--- config.mk ---
export PLATFORM = asap7
export DESIGN_NAME = quad_paddle
export DESIGN_NICKNAME = d
export VERILOG_FILES = /design/src/rtl/quad_paddle.sv
export SDC_FILE = /design/constraint.sdc
export NUM_CORES = 1
export LEC_CHECK = 0
export ABC_AREA = 1
export ABC_CLOCK_PERIOD_IN_PS = 387
export BUFFER_PORTS_ARGS = -buffer_cell BUFx3_ASAP7_75t_R
export CAP_MARGIN = 10
export CORE_MARGIN = 1.2
export CORE_UTILIZATION = 60
export CORNER = TC
export DETAILED_ROUTE_END_ITERATION = 16
export PLACE_DENSITY = 0.81
export SYNTH_ARGS = -nofsm -noshare
export SYNTH_HDL_FRONTEND = slang
export SYNTH_SLANG_ARGS = --single-unit
--- constraint.sdc ---
# times in ps, capacitances in fF
create_clock -name clk -period 387 [get_ports clk]
set_input_delay 77.4 -clock clk [delete_from_list [all_inputs] [get_ports clk]]
set_output_delay 77.4 -clock clk [all_outputs]
set_load 2 [all_outputs]
--- src/rtl/quad_paddle.sv ---
// Multi-channel quadrature paddle: synchronizer, per-bit debouncer, quadrature decoder and
// saturating position counter. Define QUAD_PADDLE_WRAP_EN to wrap positions modulo MAX_POS+1.
module quad_paddle #(
    parameter int unsigned WIDTH     = 8,
    parameter int unsigned CHANNELS  = 2,
    parameter int unsigned DB_CYCLES = 4,
    parameter int unsigned MAX_POS   = 200,
    parameter int unsigned RESET_POS = 100,
    parameter int unsigned STEP      = 1
) (
    input  logic                      clk,
    input  logic                      reset,
    input  logic [CHANNELS-1:0]       a,
    input  logic [CHANNELS-1:0]       b,
    input  logic                      center,
    input  logic                      err_clr,
    output logic [CHANNELS*WIDTH-1:0] value,
    output logic [CHANNELS-1:0]       moved,
    output logic [CHANNELS-1:0]       err
);
    localparam int unsigned AW = WIDTH + 1;
    localparam logic [AW-1:0]    MaxPos   = AW'(MAX_POS);
    localparam logic [AW-1:0]    StepW    = AW'(STEP);
    localparam logic [WIDTH-1:0] ResetPos = WIDTH'(RESET_POS);
    localparam logic [7:0]       DbLast   = 8'(DB_CYCLES - 1);
`ifdef QUAD_PADDLE_WRAP_EN
    localparam logic [AW-1:0]    Modulus  = AW'(MAX_POS + 1);
`endif

    // Index of an {A,B} pair along the forward cycle 00 -> 01 -> 11 -> 10.
    function automatic logic [1:0] phase(input logic [1:0] ab);
        case (ab)
            2'b00:   phase = 2'd0;
            2'b01:   phase = 2'd1;
            2'b11:   phase = 2'd2;
            default: phase = 2'd3;
        endcase
    endfunction

    for (genvar ch = 0; ch < CHANNELS; ch++) begin : g_ch
        logic [1:0]       sync1_q, sync2_q, deb_q, prev_q;
        logic [1:0][7:0]  cnt_q;
        logic [WIDTH-1:0] pos_q;
        logic             moved_q, err_q;
        logic [1:0]       delta;
        logic             fwd, rev, illegal, moved_d;
        logic [AW-1:0]    ext, sum;
        logic [WIDTH-1:0] nxt;

        always_comb begin
            delta   = phase(deb_q) - phase(prev_q);
            fwd     = (delta == 2'd1);
            rev     = (delta == 2'd3);
            illegal = (delta == 2'd2);
            ext     = {1'b0, pos_q};
            sum     = ext + StepW;
            nxt     = pos_q;
`ifdef QUAD_PADDLE_WRAP_EN
            if (fwd) begin
                nxt = WIDTH'((sum > MaxPos) ? sum - Modulus : sum);
            end else if (rev) begin
                nxt = WIDTH'((ext < StepW) ? ext + Modulus - StepW : ext - StepW);
            end
            moved_d = fwd | rev;
`else
            if (fwd) begin
                nxt = WIDTH'((sum > MaxPos) ? MaxPos : sum);
            end else if (rev) begin
                nxt = WIDTH'((ext < StepW) ? '0 : ext - StepW);
            end
            moved_d = (nxt != pos_q);
`endif
        end

        always_ff @(posedge clk) begin
            if (reset) begin
                sync1_q <= '0;
                sync2_q <= '0;
                deb_q   <= '0;
                prev_q  <= '0;
                cnt_q   <= '0;
                pos_q   <= ResetPos;
                moved_q <= 1'b0;
                err_q   <= 1'b0;
            end else begin
                sync1_q <= {a[ch], b[ch]};
                sync2_q <= sync1_q;
                prev_q  <= deb_q;
                // Accept a new level only after DB_CYCLES consecutive disagreeing samples.
                for (int i = 0; i < 2; i++) begin
                    if (sync2_q[i] == deb_q[i]) begin
                        cnt_q[i] <= '0;
                    end else if (cnt_q[i] == DbLast) begin
                        deb_q[i] <= sync2_q[i];
                        cnt_q[i] <= '0;
                    end else begin
                        cnt_q[i] <= cnt_q[i] + 8'd1;
                    end
                end
                if (center) begin
                    pos_q   <= ResetPos;
                    moved_q <= 1'b0;
                end else begin
                    pos_q   <= nxt;
                    moved_q <= moved_d;
                end
                err_q <= (err_q & ~err_clr) | illegal;
            end
        end

        assign value[ch*WIDTH +: WIDTH] = pos_q;
        assign moved[ch]                = moved_q;
        assign err[ch]                  = err_q;
    end

endmodule

# [Word-level counts from Yosys, hierarchy flattened]
# Cells that the tools add are included.
[totals] register_bits=68 elab_cells=92 inputBits=8
[classes] bitwise_logic=9 eq_ne=24 n_addsub=10 n_lt_le_gt_ge=4 mux=12 reduce_logical=13
[ops] cell="two-way mux 8 bit" count=8
[ops] cell="adder 8 x 1 -> 8 bit, second input constant" count=4
[ops] cell="== test 8 x 2 -> 1 bit, second input constant" count=4
[ops] cell="case mux 2 bit (3 select lines)" count=4
[ops] cell="adder 8 x 1 -> 9 bit, second input constant" count=2
[ops] cell="> comparator 9 x 8 -> 1 bit, second input constant" count=2
[ops] cell="== test 2 bit, second input constant" count=8
[ops] cell="< comparator 8 x 1 -> 1 bit, second input constant" count=2
[ops] cell="inequality test 8 bit" count=2
[ops] cell="subtractor 8 x 1 -> 8 bit, second input constant" count=2
[ops] cell="== test 2 x 1 -> 1 bit, second input constant" count=6
[ops] cell="OR reduction 3 bit" count=4
[ops] cell="zero test 2 bit" count=4
[ops] cell="AND reduction 2 bit" count=4
[ops] cell="NOT 1 bit" count=5
[ops] cell="== test 1 bit" count=4
[ops] cell="subtractor 2 bit" count=2
[ops] cell="AND 1 bit" count=2
[ops] cell="bitwise OR 1 bit" count=2
[ops] cell="OR reduction 2 bit" count=1

# [Depth between registers and ports, before layout]
# Gate-level depths: netlist of the first run.
[depth] depth_word=7 mapped_depth=12 mapped_depth_nobuf=11

# [Worst setup path after synthesis of the first run]
# Ideal clock, no wire load.
[synth_timing] path_type="flip-flop to flip-flop" start="register g_ch[0].prev_q[1]" end="register g_ch[0].moved_q" required_time_ps=365.5 t_arrival_ps=302.4 setup_slack_ps=63.2 setup_time_ps=21.5 path_stages_with_launch=11 path_cell_list="DFFHQNx1 > XNOR2x2 > XOR2x2 > AOI21x1 > NAND2x2 > NOR2x1 > INVx1 > AOI21x1 > OAI21x1 > NOR2x1 > AOI21x1"
[synth_between] elab_chain_cells=7 word_cells_on_any_way=10 classes_between="add/sub: 1; eq/ne: 5; mux: 3; reduce/logical: 1"
[synth_lines] item="from (decl)" line="41" text="logic [1:0] sync1_q, sync2_q, deb_q, prev_q;"
[synth_lines] item="from (signal assigned)" line="88" text="prev_q <= deb_q;"
[synth_lines] item="== test 2 bit (tied with other cells)" line="32" text="case (ab)"
[synth_lines] item="case mux 2 bit (3 select lines) (*)" line="32"
[synth_lines] item="subtractor 2 bit (*)" line="51" text="delta = phase(deb_q) - phase(prev_q);"
[synth_lines] item="== test 2 bit" line="53" text="rev = (delta == 2'd3);"
[synth_lines] item="two-way mux 8 bit" line="68" text="end else if (rev) begin"
[synth_lines] item="two-way mux 8 bit (*)" line="66" text="if (fwd) begin"
[synth_lines] item="inequality test 8 bit (*)" line="71" text="moved_d = (nxt != pos_q);"
[synth_lines] item="to (signal assigned)" line="105" text="moved_q <= moved_d;"
[synth_lines] item="to (decl)" line="44" text="logic moved_q, err_q;"
# Mark *: on every way between the ends. The rest lies on a longest branch, timed or not.
# A chain may end at the register's enable or synchronous reset.

# [Worst setup path after layout of the first run]
[layout_timing] start="register g_ch[1].prev_q[1]" end="register g_ch[1].moved_q"
[layout_between] elab_chain_cells=7 word_cells_on_any_way=10 classes_between="add/sub: 1; eq/ne: 5; mux: 3; reduce/logical: 1"
[layout_lines] item="from (decl)" line="41"
[layout_lines] item="from (signal assigned)" line="88"
[layout_lines] item="== test 2 bit (tied with other cells)" line="32"
[layout_lines] item="case mux 2 bit (3 select lines) (*)" line="32"
[layout_lines] item="subtractor 2 bit (*)" line="51"
[layout_lines] item="== test 2 bit" line="53"
[layout_lines] item="two-way mux 8 bit" line="68"
[layout_lines] item="two-way mux 8 bit (*)" line="66"
[layout_lines] item="inequality test 8 bit (*)" line="71"
[layout_lines] item="to (signal assigned)" line="105"
[layout_lines] item="to (decl)" line="44"
# Marks and branches as above.

==> results of run 1 <==
==> logic make-up after synthesis <==
logic type	after synthesis	synth area share [%]
xor gates and xnor gates	23	6.36
DFF	68	33.9
buffers and inverters	90	8.08
and+or+nand+nor	205	32.9
AOI/OAI and AO/OA	98	18.7
==> worst paths after layout <==
check | start | end | slack (ps) | cells past startpoint
worst max register to register | g_ch[1].prev_q[1] | g_ch[1].moved_q | 26 | 9
worst min-delay path | b[0] | g_ch[0].sync1_q[0] | 21 | 2
worst max-delay path | g_ch[1].prev_q[1] | g_ch[1].moved_q | 26 | 9
worst min register to register | g_ch[0].sync1_q[1] | g_ch[0].sync2_q[1] | 43 | 1
==> stage by stage <==
step,total power [mW],hold WS (ps),instances,area (um2)
after global placement,0.227,49.3,573,62.1
final,0.360,20.9,589,63.8
after global routing,0.369,14.2,589,63.8
after CTS,0.361,19.0,589,63.8
after floorplan,0.225,48.9,484,58.5
after detailed placement,0.227,49.3,573,62.1
==> cells in the final DEF, fill, tap and decap left out, types with 5 or more instances in the layout <==
| cell type | Yosys | layout |
|---|---|---|
| NAND2x1 | 52 | 52 |
| OA21x2 | 23 | 23 |
| DFFHQNx1 | 68 | 68 |
| AOI21x1 | 26 | 26 |
| OR3x1 | 16 | 16 |
| BUFx3 | 2 | 33 |
| NOR2x1 | 55 | 55 |
| BUFx2 | 12 | 9 |
| OA211x2 | 5 | 5 |
| INVx2 | 5 | 5 |
| INVx1 | 67 | 67 |
| XOR2x2 | 18 | 18 |
| OAI21x1 | 23 | 23 |
| NAND3x1 | 13 | 13 |
| AO21x1 | 15 | 15 |
| AND2x2 | 27 | 27 |
| AND3x1 | 31 | 31 |
==> state kept, by name (all words and copies together), names as in the netlist <==
| signal | cells |
|---|---|
| g_ch.sync2_q | 4 |
| g_ch.cnt_q | 32 |
| g_ch.prev_q | 4 |
| g_ch.sync1_q | 4 |
| g_ch.moved_q | 2 |
| g_ch.pos_q | 16 |
| g_ch.err_q | 2 |
| g_ch.deb_q | 4 |
==> routing by layer <==
| layer | part of all wire [%] | up-vias |
|---|---|---|
| M7 | 0 | - |
| M1 | - | 1611 |
| M3 | 51 | 126 |
| M6 | 0 | 0 |
| M5 | 2.7 | 0 |
| M2 | 40 | 2012 |
| M4 | 5.6 | 24 |
==> final cells by class <==
type,count,area (um2),area share (%)
Timing Repair Buffer,33,2.89,4.53
Tap cell,72,2.10,3.29
Clock inverter,6,0.539,0.846
Clock buffer,10,1.09,1.71
Multi-Input combinational cell,326,33.9,53.2
Sequential cell,68,19.8,31.1
Inverter,74,3.38,5.30
==> critical path: stages, from the launching register on <==
cell and delay, ps:
DFFHQNx1 89, XNOR2x1 39, XOR2x2 49, AOI21x1 62, AOI22x1 27, NAND2x1 22
NOR2x1 14, OAI21x1 14, NOR2x1 15, AOI21x1 13
==> report_power, final <==
group	internal (mW)	switching, mW
logic	0.00424	0.00511
registers	0.207	0.00115
clock network	0.0572	0.0850
==> synth_stat cells (13+ instances only) <==
cell and instances:
OR3x1 16, AND3x1 31, XOR2x2 18, NOR2x1 55, AO21x1 15, OAI21x1 23
AND2x2 27, NAND3x1 13, AOI21x1 26, INVx1 67, DFFHQNx1 68, OA21x2 23
NAND2x1 52
==> out/qor.yml, run 1 <==
synthToLayoutAreaGrowth_pct: 9.02
drc: 0
synth_area_um2: 58.5
diodes: 0
num_rows: 36
ant_nets: 0
clk_pin_slew_ps: 39
die_h_um: 12.3
finalSetupViolCount: 0
use_m4_pct: 2.15
yosysTopAreaCellShare_pct: 33.9
arrival_ps: 412
grt_max_degree: 14
slew_headroom_pct: 61.2
synthTopCellsByArea: "DFFHQNx1, NOR2x1, NAND2x1"
power_density_nw_per_um2: 5640
avgViaCountPerCell: 6.41
grt-busiest-layer: "M2"
nNetsFinal: 520
crit_fanout: 10
vias: 3773
tritoncts: "done"
core_area_um2: 95.5
postCtsSetupRepairBufs: 0
outcome: "completed"
cts_resized: 0
period_share_pct: 93.2
fmax_mhz: 2770
m2_length_um: 361
p_leak_nw: 64.7
grt_pass1_wl_um: 1580
place_ws_ps: 34.9
io_buffers: 27
ys_ff_latch: 68
ys_types: 32
post-synth-top-area-cell: "DFFHQNx1"
use_m3_pct: 16.4
drt-initial-drc-count: 62
io_pins: 28
start_util_pct: 61.2
ys_async_sr_fraction_pct: 0
clk_latency_ps: 69
hold_buffers: 0
ys.flop_type: "DFFHQNx1"
worst_slew_pin_slew_ps: 124
grtUsagem2_pct: 16.9
worstSetupStartpointType: "flop"
maxCapViolCount: 0
cts_sinks: 68
drive_gt1_share_pct: 25.7
synthCells: 484
max-clock-path-buffers: 2
routedWlPerCell_um: 1.52
required_ps: 439
syn_avg_cell_area_um2: 0.121
critical_path_class: "reg -> reg"
die_area_um2: 151
cts.htree.levels: 3
final_core_util_pct: 66.8
wl_m3_um: 460
wl_m4_um: 50
drtPass1Iterations: 3
grt_setup_unrepaired: "no"
fp.dieW_um: 12.3
ir_worst_vdd_mv: 1.89
finalWorstSetupSlack_ps: 26.2
seq_area_frac_synth_pct: 33.9
syn-num-nets: 492
routed_wirelength_um: 897
finalSetupTns_ps: 0
numCtsBuffers: 9
period_minus_slack_ps: 361
grt_pass1_vias: 3701
yosysWarnings: 1
root_buffer: "BUFx2"
nFillCells: 508
track_usage_pct: 7.85
hp-class: "in -> reg"
slew_violations: 0
final.setup_skew_ps: 7.42
end_kind: "flop"
grt_overflow: 0
dpl.hpwl_um: 704
globalplace.congestion: 0.579
hold_violations: 0
No activity file was read; power rests on OpenSTA's default activity.
==> run 2, diff against run 1 <==
Settings changed: CORE_UTILIZATION 60 to 45, CTS_BUF_LIST set to BUFx16f_ASAP7_75t_R, PLACE_DENSITY 0.81 to 0.69.
==> out/qor.yml, run 2 (same netlist as run 1, synthesis figures left out) <==
drc: 0  # unchanged
maxCapViolCount: 0  # unchanged
tritoncts: "done"  # unchanged
period_minus_slack_ps: 355  # was 361 ps
largest_reg_flops: 32  # unchanged
cts.htree.levels: 3  # unchanged
worstPathCellList: "XNOR2x1 -> XOR2x2 -> AOI21x1 -> NOR2x1 -> OAI21x1 -> OAI21x1 -> XOR2x2 -> AOI21x1"  # was XNOR2x1 -> XOR2x2 -> AOI21x1 -> AOI22x1 -> NAND2x1 -> NOR2x1 -> OAI21x1 -> NOR2x1 -> AOI21x1
crit_fanout: 10  # unchanged
grt_overflow: 0  # unchanged
drive_gt1_share_pct: 26.0  # was 25.7%
top_regs: "g_ch.cnt_q: 32 flops, g_ch.pos_q: 16 flops"  # unchanged
cts_resized: 0  # unchanged
rr_endpoint: "g_ch[1].moved_q"  # unchanged
numCtsBuffers: 9  # unchanged
num_rows: 41  # was 36
critical_path_class: "reg -> reg"  # unchanged
r2r-start: "g_ch[1].prev_q[1]"  # unchanged
die_area_um2: 190  # was 151 um2
routedWlPerCell_um: 1.56  # was 1.52 um
fmax_mhz: 2820  # was 2770 MHz
grt_pass1_vias: 3691  # was 3701
finalSetupViolCount: 0  # unchanged
cp_num_cells: 8  # was 9
synthToLayoutAreaGrowth_pct: 13.7  # was 9.02%
crit_family: "XOR/XNOR gates"  # was compound AO/OA/AOI/OAI gates
avgViaCountPerCell: 6.30  # was 6.41
mostFrequentLayoutCells: "DFFHQNx1, INVx1, NOR2x1, NAND2x1, BUFx3"  # unchanged
root_buffer: "BUFx16f"  # was BUFx2
worst_slew_pin_slew_ps: 124  # about the same
final.setup_skew_ps: 4.15  # was 7.42 ps
crit_buf_inv: 0  # unchanged
crit_path_max_incr_delay_ps: 81  # was 89 ps
finalSetupTns_ps: 0  # unchanged
drt-initial-drc-count: 34  # was 62
ant_nets: 0  # unchanged
crit_path_start: "g_ch[1].prev_q[1]"  # unchanged
grt_pass1_wl_um: 1600  # was 1580 um
required_ps: 416  # was 439 ps
core_area_um2: 126  # was 95.5 um2
outcome: "completed"  # unchanged
end_kind: "flop"  # unchanged
drtPass1Iterations: 2  # was 3
power_mw: 0.521  # was 0.360 mW
crit_end: "g_ch[1].moved_q"  # unchanged
grt_setup_unrepaired: "no"  # unchanged
power_density_nw_per_um2: 7840  # was 5640 nW/um2
clk_latency_ps: 48  # was 69 ps
die_h_um: 13.8  # was 12.3 um
grt_max_degree: 13  # was 14
worstSetupStartpointType: "flop"  # unchanged
top_register: "g_ch.cnt_q"  # unchanged
max-clock-path-buffers: 2  # unchanged
vias: 3784  # was 3773
r2r_slack_ps: 32  # was 26 ps
io_pins: 28  # unchanged
start_util_pct: 46.6  # was 61.2%
hp-class: "reg -> reg"  # was in -> reg
nNetsFinal: 522  # was 520
hold_violations: 0  # unchanged
r2r.worst_path.cells: 8  # was 9
arrival_ps: 384  # was 412 ps
diodes: 0  # unchanged
final_common_cell: "DFFHQNx1"  # unchanged
ir_worst_vdd_mv: 2.80  # was 1.89 mV
clk_pin_slew_ps: 10  # was 39 ps
slew_violations: 0  # unchanged
postCtsSetupRepairBufs: 0  # unchanged
globalplace.congestion: 0.530  # was 0.579
period_share_pct: 91.7  # was 93.2%
hold_buffers: 0  # unchanged
fp.dieW_um: 13.8  # was 12.3 um
dpl.hpwl_um: 733  # was 704 um
io_buffers: 27  # unchanged
routed_wirelength_um: 940  # was 897 um
p_leak_nw: 69.1  # was 64.7 nW
cts_sinks: 68  # unchanged
slew_headroom_pct: 61.3  # was 61.2%
slowest_stage: "DFFHQNx1"  # unchanged
track_usage_pct: 6.35  # was 7.85%
-- run 2: worst min path at each step --
stage                                    end                from  slack [ps]  depth (start not counted)
after floorplan           g_ch[0].sync2_q[0]  g_ch[0].sync1_q[0]          49                          1
after global placement    g_ch[1].sync2_q[1]  g_ch[1].sync1_q[1]          49                          1
after detailed placement  g_ch[1].sync2_q[1]  g_ch[1].sync1_q[1]          49                          1
after CTS                 g_ch[0].sync1_q[0]                b[0]          47                          2
after global routing      g_ch[0].sync1_q[0]                b[0]          47                          2
final                     g_ch[1].sync2_q[1]  g_ch[1].sync1_q[1]          49                          1
-- run 2: through the flow --
| step | cells | cell area (um2) | utilization (%) | hold WS (ps) | worst slack (ps) |
|---|---|---|---|---|---|
| floorplan | 484 | 58.5 | - | 48.9 | 63.2 |
| global placement | 585 | 62.6 | 49.9 | 49.3 | 41.7 |
| detailed placement | 585 | 62.6 | 49.9 | 49.2 | 34.1 |
| CTS | 601 | 66.5 | 53.0 | 46.8 | 29.4 |
| global route | 601 | 66.5 | 53.0 | 47.4 | 17.7 |
| finish | 601 | 66.5 | 53.0 | 49.1 | 32.0 |
-- run 2: where the power goes --
| group | internal, mW | switching [mW] | leakage, nW |
|---|---|---|---|
| combinational | 0.00442 | 0.00521 | 48.2 |
| sequential | 0.212 | 0.00116 | 14.9 |
| clock | 0.199 | 0.0995 | 6.01 |
| total | 0.415 | 0.106 | 69.1 |
-- run 2: area by class of cell --
cell class              count  area, um2
fillers                   671       59.0
multi-input cells         326       33.9
flip-flops and latches     68       19.8
clock buffers              11       3.53
inverters                  74       3.38
repair buffers             35       3.06
well taps                  82       2.39
clock inverters             5      0.365
-- run 2: metal layers --
layer  part of all wire, %  global-route usage (%)  vias up  routed length, um
M1                       -                       -     1613                  -
M2                      43                    14.1     2036                402
M4                     4.8                    2.03       22                 45
M3                      50                    12.7      113                468
M7                       0                       0        -                  0
M5                     2.4                    2.21        0                 23
M6                       0                       0        0                  0
